## src/rtl/reg_file_we.sv

```systemverilog
// Resettable register file: one byte-enabled write port (active-low enable) and
// two registered read ports with write-first bypass, plus per-entry dirty flags.
module reg_file_we #(
    parameter int               WIDTH   = 8,
    parameter int               DEPTH   = 4,
    parameter logic [WIDTH-1:0] RST_VAL = '0
) (
    input  logic                       clk,
    input  logic                       rst_n,
    input  logic                       we_n,
    input  logic [$clog2(DEPTH)-1:0]   wr_addr,
    input  logic [WIDTH/8-1:0]         be,
    input  logic [WIDTH-1:0]           data_in,
    input  logic [$clog2(DEPTH)-1:0]   rd_addr_a,
    input  logic [$clog2(DEPTH)-1:0]   rd_addr_b,
    output logic [WIDTH-1:0]           data_out_a,
    output logic [WIDTH-1:0]           data_out_b,
    output logic [DEPTH-1:0]           dirty
);

    localparam int AW = $clog2(DEPTH);
    localparam int NB = WIDTH / 8;

    logic [WIDTH-1:0] mem [DEPTH];
    logic             wr_hit;
    logic [WIDTH-1:0] wr_merged;

    function automatic logic [WIDTH-1:0] merge_bytes(
        input logic [WIDTH-1:0] old_val,
        input logic [WIDTH-1:0] new_val,
        input logic [NB-1:0]    lane_en
    );
        logic [WIDTH-1:0] res;
        res = old_val;
        for (int k = 0; k < NB; k++) begin
            if (lane_en[k]) res[8*k +: 8] = new_val[8*k +: 8];
        end
        return res;
    endfunction

    // Merged post-write entry value; also feeds the read bypass so both ports see write-first data.
    always_comb begin
        wr_hit    = !we_n && (be != '0);
        wr_merged = merge_bytes(mem[wr_addr], data_in, be);
    end

    always_ff @(posedge clk or negedge rst_n) begin
        if (!rst_n) begin
            for (int i = 0; i < DEPTH; i++) mem[i] <= RST_VAL;
            dirty      <= '0;
            data_out_a <= RST_VAL;
            data_out_b <= RST_VAL;
        end else begin
            if (wr_hit) begin
                mem[wr_addr]   <= wr_merged;
                dirty[wr_addr] <= 1'b1;
            end
            data_out_a <= (wr_hit && (rd_addr_a == wr_addr)) ? wr_merged : mem[rd_addr_a];
            data_out_b <= (wr_hit && (rd_addr_b == wr_addr)) ? wr_merged : mem[rd_addr_b];
        end
    end

    logic unused_aw;
    assign unused_aw = (AW > 0) ? 1'b0 : 1'b1;

endmodule

```

## config.mk

```make
export PLATFORM = ihp-sg13g2
export DESIGN_NAME = reg_file_we
export DESIGN_NICKNAME = d
export VERILOG_FILES = /design/src/rtl/reg_file_we.sv
export SDC_FILE = /design/constraint.sdc
export NUM_CORES = 1
export LEC_CHECK = 0
export ABC_AREA = 1
export BUFFER_PORTS_ARGS = -buffer_cell sg13g2_buf_2
export CELL_PAD_IN_SITES_DETAIL_PLACEMENT = 0
export CELL_PAD_IN_SITES_GLOBAL_PLACEMENT = 2
export CORE_AREA = 22 22 149 152
export DETAILED_ROUTE_END_ITERATION = 10
export DIE_AREA = 0 0 171 174
export PLACE_DENSITY = 0.8
export SYNTH_ARGS = -nofsm -noshare
export SYNTH_HDL_FRONTEND = slang
export SYNTH_SLANG_ARGS = --single-unit
```

## constraint.sdc

```tcl
create_clock -name clk -period 0.86 [get_ports clk]
set_input_delay 0 -clock clk [delete_from_list [all_inputs] [get_ports clk]]
set_output_delay 0 -clock clk [all_outputs]
set_load 0.01 [all_outputs]
```

# [After elaboration in Yosys (flattened, before gate mapping)]
# Cells that the tools add are included.
[word_totals] n_memories=0 register_bits=52 wordCells=42 ramBits=0 out_inout_bits=20 input_bits=18 latch_bits=0 rom_bits=0
[classes] div_mod_pow=0 addsub=0 bitwise_logic=4 eq_ne=2 n_reduce_logical=6 n_mul=0 n_shift=0 order_cmp=6 mux=17
[ops] operator="$mux 8" count=10
[ops] operator="$bmux 8 s2" count=3
[ops] operator="$bwmux 32" count=1
[ops] operator="$demux 8 s2" count=1
[ops] operator="$ge 3x3->1 const B" count=3
[ops] operator="$not 2->3" count=3
[ops] operator="$logic_and 1x1->1" count=5
[ops] operator="$eq 2x2->1" count=2
[ops] operator="$or 4x4->4" count=1
[ops] operator="$lt 2x3->1 const B" count=1
[ops] operator="$lt 3x1->1 const B" count=1
[ops] operator="$demux 1 s2" count=1
[ops] operator="$ge 2x1->1 const B" count=1
[ops] operator="$logic_not 1->1" count=1
[ops] operator="$mux 1" count=1

# [Depth between registers and ports, before layout]
# Gate-level depths: netlist of the first run.
[logic_depth] depth_word=6 depth_mapped=9 depth_no_buf=8

# [Worst setup path before layout of the first run]
# No wires, ideal clock.
[synth_path] path_type="input-to-reg" start="input rd_addr_a[0]" end="register data_out_a[2]" setup_time_ns=0.120 setup_slack_ns=0.122 t_required_ns=0.740 arrival_ns=0.618 path_buffers=1 stages=6 path_cell_list="buf_1 -> xor2_1 -> nor3_2 -> inv_4 -> nand2_1 -> nand2_1"
[synth_between] elab_chain_len=5 elab_cells_between_ends=7 classes_between="eq/ne (1); mux (4); bitwise (1); reduce/logical (1)"
[synth_rtl] item="start, declared" line_no="14" text="input logic [$clog2(DEPTH)-1:0] rd_addr_a,"
[synth_rtl] item="$not 2->3 (implied by the code)" line_no="58" text="data_out_a <= (wr_hit && (rd_addr_a == wr_addr)) ? wr_merged : mem[rd_addr_a];"
[synth_rtl] item="$bmux 8 s2" line_no="58"
[synth_rtl] item="$mux 8 (implied by the code) (2 in a row)" line_no="58"
[synth_rtl] item="$mux 8 *" line_no="58"
[synth_rtl] item="end signal, assigned" line_no="58"
[synth_rtl] item="end, declared" line_no="16" text="output logic [WIDTH-1:0] data_out_a,"
# Mark *: on every way between the ends. The rest lies on a longest branch, timed or not. The select of a mux whose other input is x is not followed.
# A chain may end at the register's enable or synchronous reset.

# [Worst setup path after layout of the first run]
[layout_path] start="register mem[4] (netlist bit)" end="register data_out_b[4]"
[layout_between] elab_chain_len=5 elab_cells_between_ends=8 classes_between="mux (8)"
[layout_rtl] item="start, declared" line_no="24" text="logic [WIDTH-1:0] mem [DEPTH];"
[layout_rtl] item="start signal, assigned by index" line_no="55" text="mem[wr_addr] <= wr_merged;"
[layout_rtl] item="$bmux 8 s2" line_no="44" text="wr_merged = merge_bytes(mem[wr_addr], data_in, be);"
[layout_rtl] item="$mux 8 (implied by the code) (2 in a row)" line_no="44"
[layout_rtl] item="$mux 8" line_no="36" text="if (lane_en[k]) res[8*k +: 8] = new_val[8*k +: 8];"
[layout_rtl] item="$mux 8 *" line_no="59" text="data_out_b <= (wr_hit && (rd_addr_b == wr_addr)) ? wr_merged : mem[rd_addr_b];"
[layout_rtl] item="end signal, assigned" line_no="59"
[layout_rtl] item="end, declared" line_no="17" text="output logic [WIDTH-1:0] data_out_b,"
# Marked as above.

==> impl_metrics.ini, run 1 <==
[outcome]
status = finished, final reports clean

[final_layout]
fill_cells = 1057
drive_gt1_share_pct = 16.3
n_antenna_cell = 0
synthToLayoutAreaGrowth_pct = 19.5
multi_input_area_um2 = 2440
fin_area_um2 = 6590
design.final.nets = 514
regArea_um2 = 2550

[global_routing]
grtUsageTotal_pct = 6.42
gr-total-overflow = 0
grt_pass1_vias = 3145
grt_max_degree = 9
antenna_found_initial = 0
grt_pass1_wl_um = 21300

[placed_design]
dp_hpwl_um = 11000
io_buffers = 37
gp_congestion = 0.489
detailed_place.area_um2 = 6290

[cts]
root_buffer = buf_4
cts_buffers = 9
ctsResizeCount = 0
cts_tree = built
clk_latency_ns = 0.25
post-cts-setup-buffers = 0
clockBufferDepth = 2
clk_pin_slew_ns = 0.06
clkSinkCount = 52
htree_levels = 3

[die]
fp.dieH_um = 174
taps = 0
ioPinCount = 38
core_um2 = 16300
die_x_um = 171
rows = 34
start_util_pct = 33.9
die_area_um2 = 29800

[sta]
post-route-period-util_pct = 92.6
drv_fanout = 0
relSlewSlack_pct = 90.3
fmaxAchievable_ghz = 1.26
finalSetupViolations = 0
rsz0062_at_grt = no
worst_hold_slack_ns = 0.0301
final_hold_viol_count = 0
slew_violations = 0
post-route-min-period_ns = 0.796
worst_pin_slew_ns = 0.244
finalSetupTns_ns = 0
finClkSkew_ns = 0.00699

[setup_path]
critical_path_required_ns = 0.99
r2r_end = data_out_b[4]
rr_startpoint = mem[4]
end_kind = flop
cp-startpoint = mem[4]
critPathLaunchType = flop
rr_worst_depth = 6
r2r_slack_ns = 0.06
cp_max_fo = 3
cp.arrival_ns = 0.93
crit_type = flop to flop

[route]
vias = 3041
viasPerCell = 6.11
wl_per_cell_um = 27.4
drc = 0
ant_nets = 0
first_pass_iters = 4
initialDrtViolationCount = 132
routed_wl_um = 13600

[synthesis]
yosys_warnings = 1
synth_mux_area_share_pct = 0
yosysSeqAreaShare_pct = 46.2
synth-compound-area-share_pct = 15.6
avgSynthCellArea_um2 = 14.0
synth-simple-area-share_pct = 27.6
synth-xor-area-share_pct = 1.05
synth_nets = 413
ys_ff_latch = 52
syn_area_um2 = 5510
synth_cells = 395
synthDistinctLibCells = 24
synth_comb_area_leader = simple AND/OR/NAND/NOR gates

[min_path]
whs_path_depth = 4
holdCritPathClass = primary input to flop
holdCritStartpoint = we_n
min_to = mem[10]

[power]
vdd_drop_max_mv = 9.45
leakage_nw = 634
p_per_area_nw_per_um2 = 907

[flow_run]
drv_cap = 0
## synth_stat cells (all sizes together)
| cell type | number | share of area [%] |
|---|---|---|
| a22oi | 9 | 1.8 |
| xor2 | 4 | 1.1 |
| or2 | 4 | 0.66 |
| nand3 | 29 | 4.8 |
| nand4 | 24 | 4.7 |
| nand2b | 9 | 1.5 |
| nor3 | 4 | 0.92 |
| nor4 | 8 | 1.6 |
| dfrbpq | 52 | 46 |
| a21oi | 39 | 6.4 |
| buf | 23 | 4.3 |
| nand2 | 68 | 9.0 |
| inv | 45 | 5.2 |
| nor2 | 32 | 4.5 |
| o21ai | 45 | 7.4 |
## worst max-delay path, stage by stage, from the launching register on
cell and delay (ns):
dfrbpq_1 0.22, inv_1 0.07, nor2_1 0.05, nor2_1 0.10, nand3_1 0.14, nand3_1 0.06
nand2_1 0.05
## cell families (layout without fill, tap and decap cells)
logic type / count (synthesis) / count (layout)
buffers and inverters: 68 / 171
DFF: 52 / 52
and+or+nand+nor: 178 / 178
AOI/OAI and AO/OA: 93 / 93
xor gates and xnor gates: 4 / 4
## final cells by class
| type | count | share of cell area, % |
|---|---|---|
| Clock inverter | 4 | 0.330 |
| Sequential cell | 52 | 38.7 |
| Clock buffer | 9 | 1.98 |
| Inverter | 45 | 4.38 |
| Timing Repair Buffer | 113 | 17.6 |
| Multi-Input combinational cell | 275 | 37.1 |
## per-layer routing
| layer | GRT usage [%] | part of all wire, % | vias up | routed length (µm) |
|---|---|---|---|---|
| Metal1 | - | - | 1587 | - |
| Metal2 | 15.4 | 51 | 1406 | 6930 |
| Metal3 | 10.7 | 46 | 48 | 6330 |
| Metal4 | 0 | 2.7 | 0 | 366 |
| Metal5 | 0 | 0 | - | 0 |
## layout by cell type (no fill, tap or decap), types with 8 or more instances in the layout
| master | n |
|---|---|
| a21oi_1 | 39 |
| nor2_1 | 28 |
| buf_4 | 12 |
| nand2b_1 | 9 |
| buf_1 | 44 |
| dfrbpq_1 | 52 |
| buf_8 | 9 |
| o21ai_1 | 45 |
| a22oi_1 | 9 |
| nor4_1 | 8 |
| buf_2 | 48 |
| nand4_1 | 24 |
| nand2_1 | 67 |
| inv_1 | 44 |
| nand3_1 | 29 |
| dlygate4sd3_1 | 9 |
## worst max path at each step
stage                     to  slack (ns)  depth (start not counted)
2_1_floorplan  data_out_a[2]        0.12                          6
3_3_place_gp   data_out_a[7]       -0.02                          8
3_5_place_dp         mem[12]       -0.01                          7
4_1_cts        data_out_a[4]        0.08                          6
5_1_grt        data_out_b[5]       0.008                          6
6_report       data_out_b[4]        0.06                          6
## timing repair
action,CTS,global route
hold buffers,9,0
endpoints found under the hold margin,33,0
setup endpoints to repair,0,1
## registers in the layout, indices dropped and copies added, names as in the netlist
signal	count
data_out_b	8
dirty	4
mem	32
data_out_a	8
## report_power, final
group,switching [W],internal [W]
registers,0.000220,0.00375
logic,0.000589,0.000447
clock network,0.000574,0.000401
total,0.00138,0.00459
## stage by stage
stage	cells	total power [W]	worst slack, ns	utilization, %
6_report	498	0.00598	0.0635	40.5
2_1_floorplan	395	0.00452	0.122	-
3_5_place_dp	476	0.00503	-0.0109	38.6
4_1_cts	498	0.00603	0.0809	40.5
3_3_place_gp	476	0.00502	-0.0160	38.6
5_1_grt	498	0.00627	0.00782	40.5
No activity file was read; power rests on OpenSTA's default activity.
==> inputs of run 2 (changes only) <==
--- a/config.mk
+++ b/config.mk
@@ -9,9 +9,9 @@
 export BUFFER_PORTS_ARGS = -buffer_cell sg13g2_buf_2
 export CELL_PAD_IN_SITES_DETAIL_PLACEMENT = 0
 export CELL_PAD_IN_SITES_GLOBAL_PLACEMENT = 2
-export CORE_AREA = 22 22 149 152
+export CORE_AREA = 22 22 118 193
 export DETAILED_ROUTE_END_ITERATION = 10
-export DIE_AREA = 0 0 171 174
+export DIE_AREA = 0 0 140 215
 export PLACE_DENSITY = 0.8
 export SYNTH_ARGS = -nofsm -noshare
 export SYNTH_HDL_FRONTEND = slang
==> impl_metrics.ini, run 2 (synthesis gave the netlist of run 1 again) <==
[final_layout]
largest_register_ffs = 32
mostFrequentLayoutCell = nand2_1
design.final.nets = 510
final_cell_mix = nand2_1, dfrbpq_1, buf_2
largestRegisters = mem (32), data_out_a (8), data_out_b (8)
n_antenna_cell = 0
top_register = mem
fill_cells = 1069
multi_input_area_um2 = 2440
synthToLayoutAreaGrowth_pct = 19.8
regArea_um2 = 2550
fin_area_um2 = 6600
drive_gt1_share_pct = 17.0

[setup_path]
rr_startpoint = mem[2]
cp.arrival_ns = 0.80
cp_max_fo = 4
end_kind = flop
path_cells = nand3_1 -> nand2_1 -> nor2_1 -> nand2_1 -> nand3_1 -> nand2_1
cpMaxStageDelayCell = dfrbpq_1
crit_type = flop to flop
critical_path_required_ns = 0.92
cpPeakStageDelay_ns = 0.24
cpMostUsedCell = nand2_1
critPathLaunchType = flop
cp-startpoint = mem[2]

[route]
first_pass_iters = 4
vias = 3065
viasPerCell = 6.20
metal2_length_um = 7790
wl_metal4_um = 357
initialDrtViolationCount = 201
drc = 0
ant_nets = 0
routed_wl_um = 13400
wl_per_cell_um = 27.1
wl_metal3_um = 5230

[sta]
post-route-min-period_ns = 0.735
fmaxAchievable_ghz = 1.36
final_hold_viol_count = 0
rsz0062_at_grt = no
slew_violations = 0
relSlewSlack_pct = 91.3
worst_slack_ns = 0.125
post-route-period-util_pct = 85.5
finClkSkew_ns = 0.00192
drv_fanout = 0
finalSetupViolations = 0
worst_pin_slew_ns = 0.219

[cts]
clk_pin_slew_ns = 0.03
clk_latency_ns = 0.18
post-cts-setup-buffers = 0
htree_levels = 3
clkSinkCount = 52
root_buffer = buf_8
holdBufCountCts = 0
cts_tree = built
ctsResizeCount = 0
clockBufferDepth = 2
cts_buffers = 9

[global_routing]
grt-busiest-layer = Metal2
grtUsagemetal2_pct = 18.1
grtUsagemetal4_pct = 0
gr-total-overflow = 0
metal3_usage_pct = 8.49
grt_pass1_wl_um = 20400
grt_pass1_vias = 2992
grt_max_degree = 9
grtUsageTotal_pct = 6.33
antenna_found_initial = 0

[min_path]
holdCritPathClass = primary input to flop
holdCritStartpoint = be

[die]
die_area_um2 = 30100
start_util_pct = 33.9
taps = 0
ioPinCount = 38
die_x_um = 140
core_um2 = 16200
fp.dieH_um = 215
rows = 45

[power]
leakage_nw = 628
p_per_area_nw_per_um2 = 966
vdd_drop_max_mv = 10.0

[placed_design]
dp_hpwl_um = 11000
gp_congestion = 0.522
detailed_place.area_um2 = 6370
dp_slack_ns = -0.0325
io_buffers = 37

[outcome]
status = finished, final reports clean

[flow_run]
drv_cap = 0
-- run 2: cell types whose count changed in the layout (fill, tap and decap cells not counted) --
cell           previous run  this run
buf_1                    44        46
buf_2                    48        47
buf_4                    12         5
buf_8                     9        20
dlygate4sd3_1             9         0
-- run 2: power by group --
group / switching, W / internal (W)
sequential: 0.000205 / 0.00376
combinational: 0.000584 / 0.000437
clock: 0.000608 / 0.000784
total: 0.00140 / 0.00498
-- run 2: layout make-up --
type	count	area share, %
inverter	45	4.37
sequential	52	38.6
clock buffer	9	3.21
timing repair buffer	109	16.5
multi-input combinational	275	37.0
clock inverter	4	0.330
-- run 2: worst max-delay path, delay by kind of cell (launching register included) --
family / cells / cell delay (ns)
and+or+nand+nor: 6 / 0.38
DFF: 1 / 0.24
-- run 2: path summary, 6_finish.rpt --
kind / slack [ns] / cells after the start / to
setup / recovery: 0.12 / 6 / data_out_b[2]
hold / removal: 0.03 / 3 / mem[24]
setup reg to reg: 0.12 / 6 / data_out_b[2]
hold reg to reg: 0.28 / 1 / dirty[3]
max in group asynchronous: 0.51 / 3 / mem[31]
min in group asynchronous: 0.06 / 1 / data_out_a[5]
-- run 2: per-layer routing --
layer   vias up  share of wire, %
Metal4        0               2.7
Metal2     1391                58
Metal5        -                 0
Metal3       94                39
Metal1     1580                 -
-- run 2: stage by stage --
stage / power, W / TNS (ns) / cells / utilization [%] / hold WS [ns]
3_5_place_dp: 0.00501 / -0.223 / 481 / 39.2 / 0.219
2_1_floorplan: 0.00452 / 0 / 395 / - / 0.0970
4_1_cts: 0.00642 / 0 / 494 / 40.6 / 0.0228
3_3_place_gp: 0.00501 / -0.185 / 481 / 39.2 / 0.212
6_report: 0.00638 / 0 / 494 / 40.6 / 0.0306
5_1_grt: 0.00668 / 0 / 494 / 40.6 / 0.0217
==> inputs of run 3 (changes only) <==
--- a/config.mk
+++ b/config.mk
@@ -7,6 +7,7 @@
 export LEC_CHECK = 0
 export ABC_AREA = 1
 export BUFFER_PORTS_ARGS = -buffer_cell sg13g2_buf_2
+export CAP_MARGIN = 20
 export CELL_PAD_IN_SITES_DETAIL_PLACEMENT = 0
 export CELL_PAD_IN_SITES_GLOBAL_PLACEMENT = 2
 export CORE_AREA = 22 22 118 193
==> constraint.sdc (replaced) <==
create_clock -name clk -period 0.87 [get_ports clk]
set_input_delay 0 -clock clk [delete_from_list [all_inputs] [get_ports clk]]
set_output_delay 0 -clock clk [all_outputs]
set_load 0.01 [all_outputs]
==> impl_metrics.ini, run 3 (synthesis gave the netlist of run 1 again) <==
[outcome]
status = finished, final reports clean

[power]
vdd_drop_max_mv = 9.77
finalPower_w = 0.00634
p_per_area_nw_per_um2 = 963
leakage_nw = 630

[route]
first_pass_iters = 4
routed_wl_um = 13600
wl_metal4_um = 581
viasPerCell = 6.30
drc = 0
wl_per_cell_um = 27.8
wl_metal3_um = 5300
initialDrtViolationCount = 135
ant_nets = 0
vias = 3088
metal2_length_um = 7740

[sta]
relSlewSlack_pct = 91.9
fmaxAchievable_ghz = 1.36
drv_fanout = 0
slew_violations = 0
post-route-period-util_pct = 84.6
rsz0062_at_grt = no
worst_pin_slew_ns = 0.204
finalSetupViolations = 0
finalSetupTns_ns = 0
post-route-min-period_ns = 0.736
final_hold_viol_count = 0
finClkSkew_ns = 0.00243

[die]
start_util_pct = 33.9
core_um2 = 16200
taps = 0
die_area_um2 = 30100
fp.dieH_um = 215
ioPinCount = 38
rows = 45
die_x_um = 140

[global_routing]
grt_pass1_wl_um = 20900
grtUsageTotal_pct = 6.48
grt_max_degree = 9
antenna_found_initial = 0
grt_pass1_vias = 3053
gr-total-overflow = 0

[placed_design]
dp_hpwl_um = 11200
gp_congestion = 0.523
io_buffers = 37

[cts]
root_buffer = buf_8
clockBufferDepth = 2
post-cts-setup-buffers = 0
cts_buffers = 9
clkSinkCount = 52
clk_pin_slew_ns = 0.03
cts_tree = built
clk_latency_ns = 0.18
holdBufCountCts = 0
htree_levels = 3
ctsResizeCount = 0

[final_layout]
n_antenna_cell = 0
mostFrequentLayoutCell = nand2_1
final_cell_mix = nand2_1, dfrbpq_1, buf_2
design.final.nets = 506
largestRegisters = mem (32), data_out_a (8), data_out_b (8)
largest_register_ffs = 32
top_register = mem
drive_gt1_share_pct = 17.3
synthToLayoutAreaGrowth_pct = 19.4

[min_path]
whs_path_depth = 3
min_to = mem[9]
holdCritStartpoint = data_in[1]
holdCritPathClass = primary input to flop

[setup_path]
path_cells = inv_1 -> nor3_1 -> nor2_1 -> nand3_1 -> nand3_1 -> nand2_1
cp.arrival_ns = 0.80
cpMaxStageDelayCell = dfrbpq_1
cp_max_fo = 3
critical_path_required_ns = 0.93
rr_worst_depth = 6
rr_startpoint = mem[29]
crit_type = flop to flop
cpPeakStageDelay_ns = 0.20
r2r_slack_ns = 0.13
end_kind = flop
cpMostUsedCell = nand3_1
r2r_end = data_out_b[5]
critPathLaunchType = flop

[flow_run]
drv_cap = 0
-- run 3: cell types whose count changed in the layout (fill, tap and decap cells not counted) --
cell / delta
buf_1: -5
buf_4: +1
-- run 3: how the worst max path moves through the flow --
stage / start / to / slack (ns) / depth (start not counted)
finish: mem[29] / data_out_b[5] / 0.13 / 6
global route: mem[4] / data_out_a[4] / 0.05 / 6
CTS: mem[5] / data_out_b[5] / 0.14 / 6
detailed placement: wr_addr[1] / data_out_a[4] / 0.03 / 7
global placement: we_n / data_out_b[4] / 0.02 / 8
floorplan: rd_addr_a[0] / data_out_a[2] / 0.13 / 6
-- run 3: layer usage --
layer / vias up / GRT usage [%] / share of wire [%]
Metal5: - / 0 / 0
Metal4: 0 / 0 / 4.3
Metal3: 101 / 8.76 / 39
Metal2: 1417 / 18.4 / 57
Metal1: 1570 / - / -
-- run 3: metrics by stage --
stage	area [µm²]	hold WS [ns]	std cells	worst slack, ns	util, %
global route	6580	0.0284	490	0.0532	40.5
floorplan	5510	0.0970	395	0.132	-
detailed placement	6350	0.217	477	0.0288	39.1
finish	6580	0.0312	490	0.134	40.5
global placement	6350	0.209	477	0.0187	39.1
CTS	6580	0.0185	490	0.136	40.5
-- run 3: final cells by class --
class	count	area [µm²]
sequential	52	2550
clock buffer	9	212
clock inverter	4	21.8
inverter	45	288
timing repair buffer	105	1070
fill	1083	9670
multi-input combinational	275	2440
-- run 3: power breakdown --
part / switching, W / internal, W
clock: 0.000629 / 0.000776
sequential: 0.000203 / 0.00372
combinational: 0.000584 / 0.000431
-- run 3: worst max-delay path, delay by kind of cell (launching register included) --
| kind | cells | cell delay (ns) |
|---|---|---|
| buffers and inverters | 1 | 0.07 |
| flip-flops | 1 | 0.20 |
| AND/OR/NAND/NOR | 5 | 0.34 |
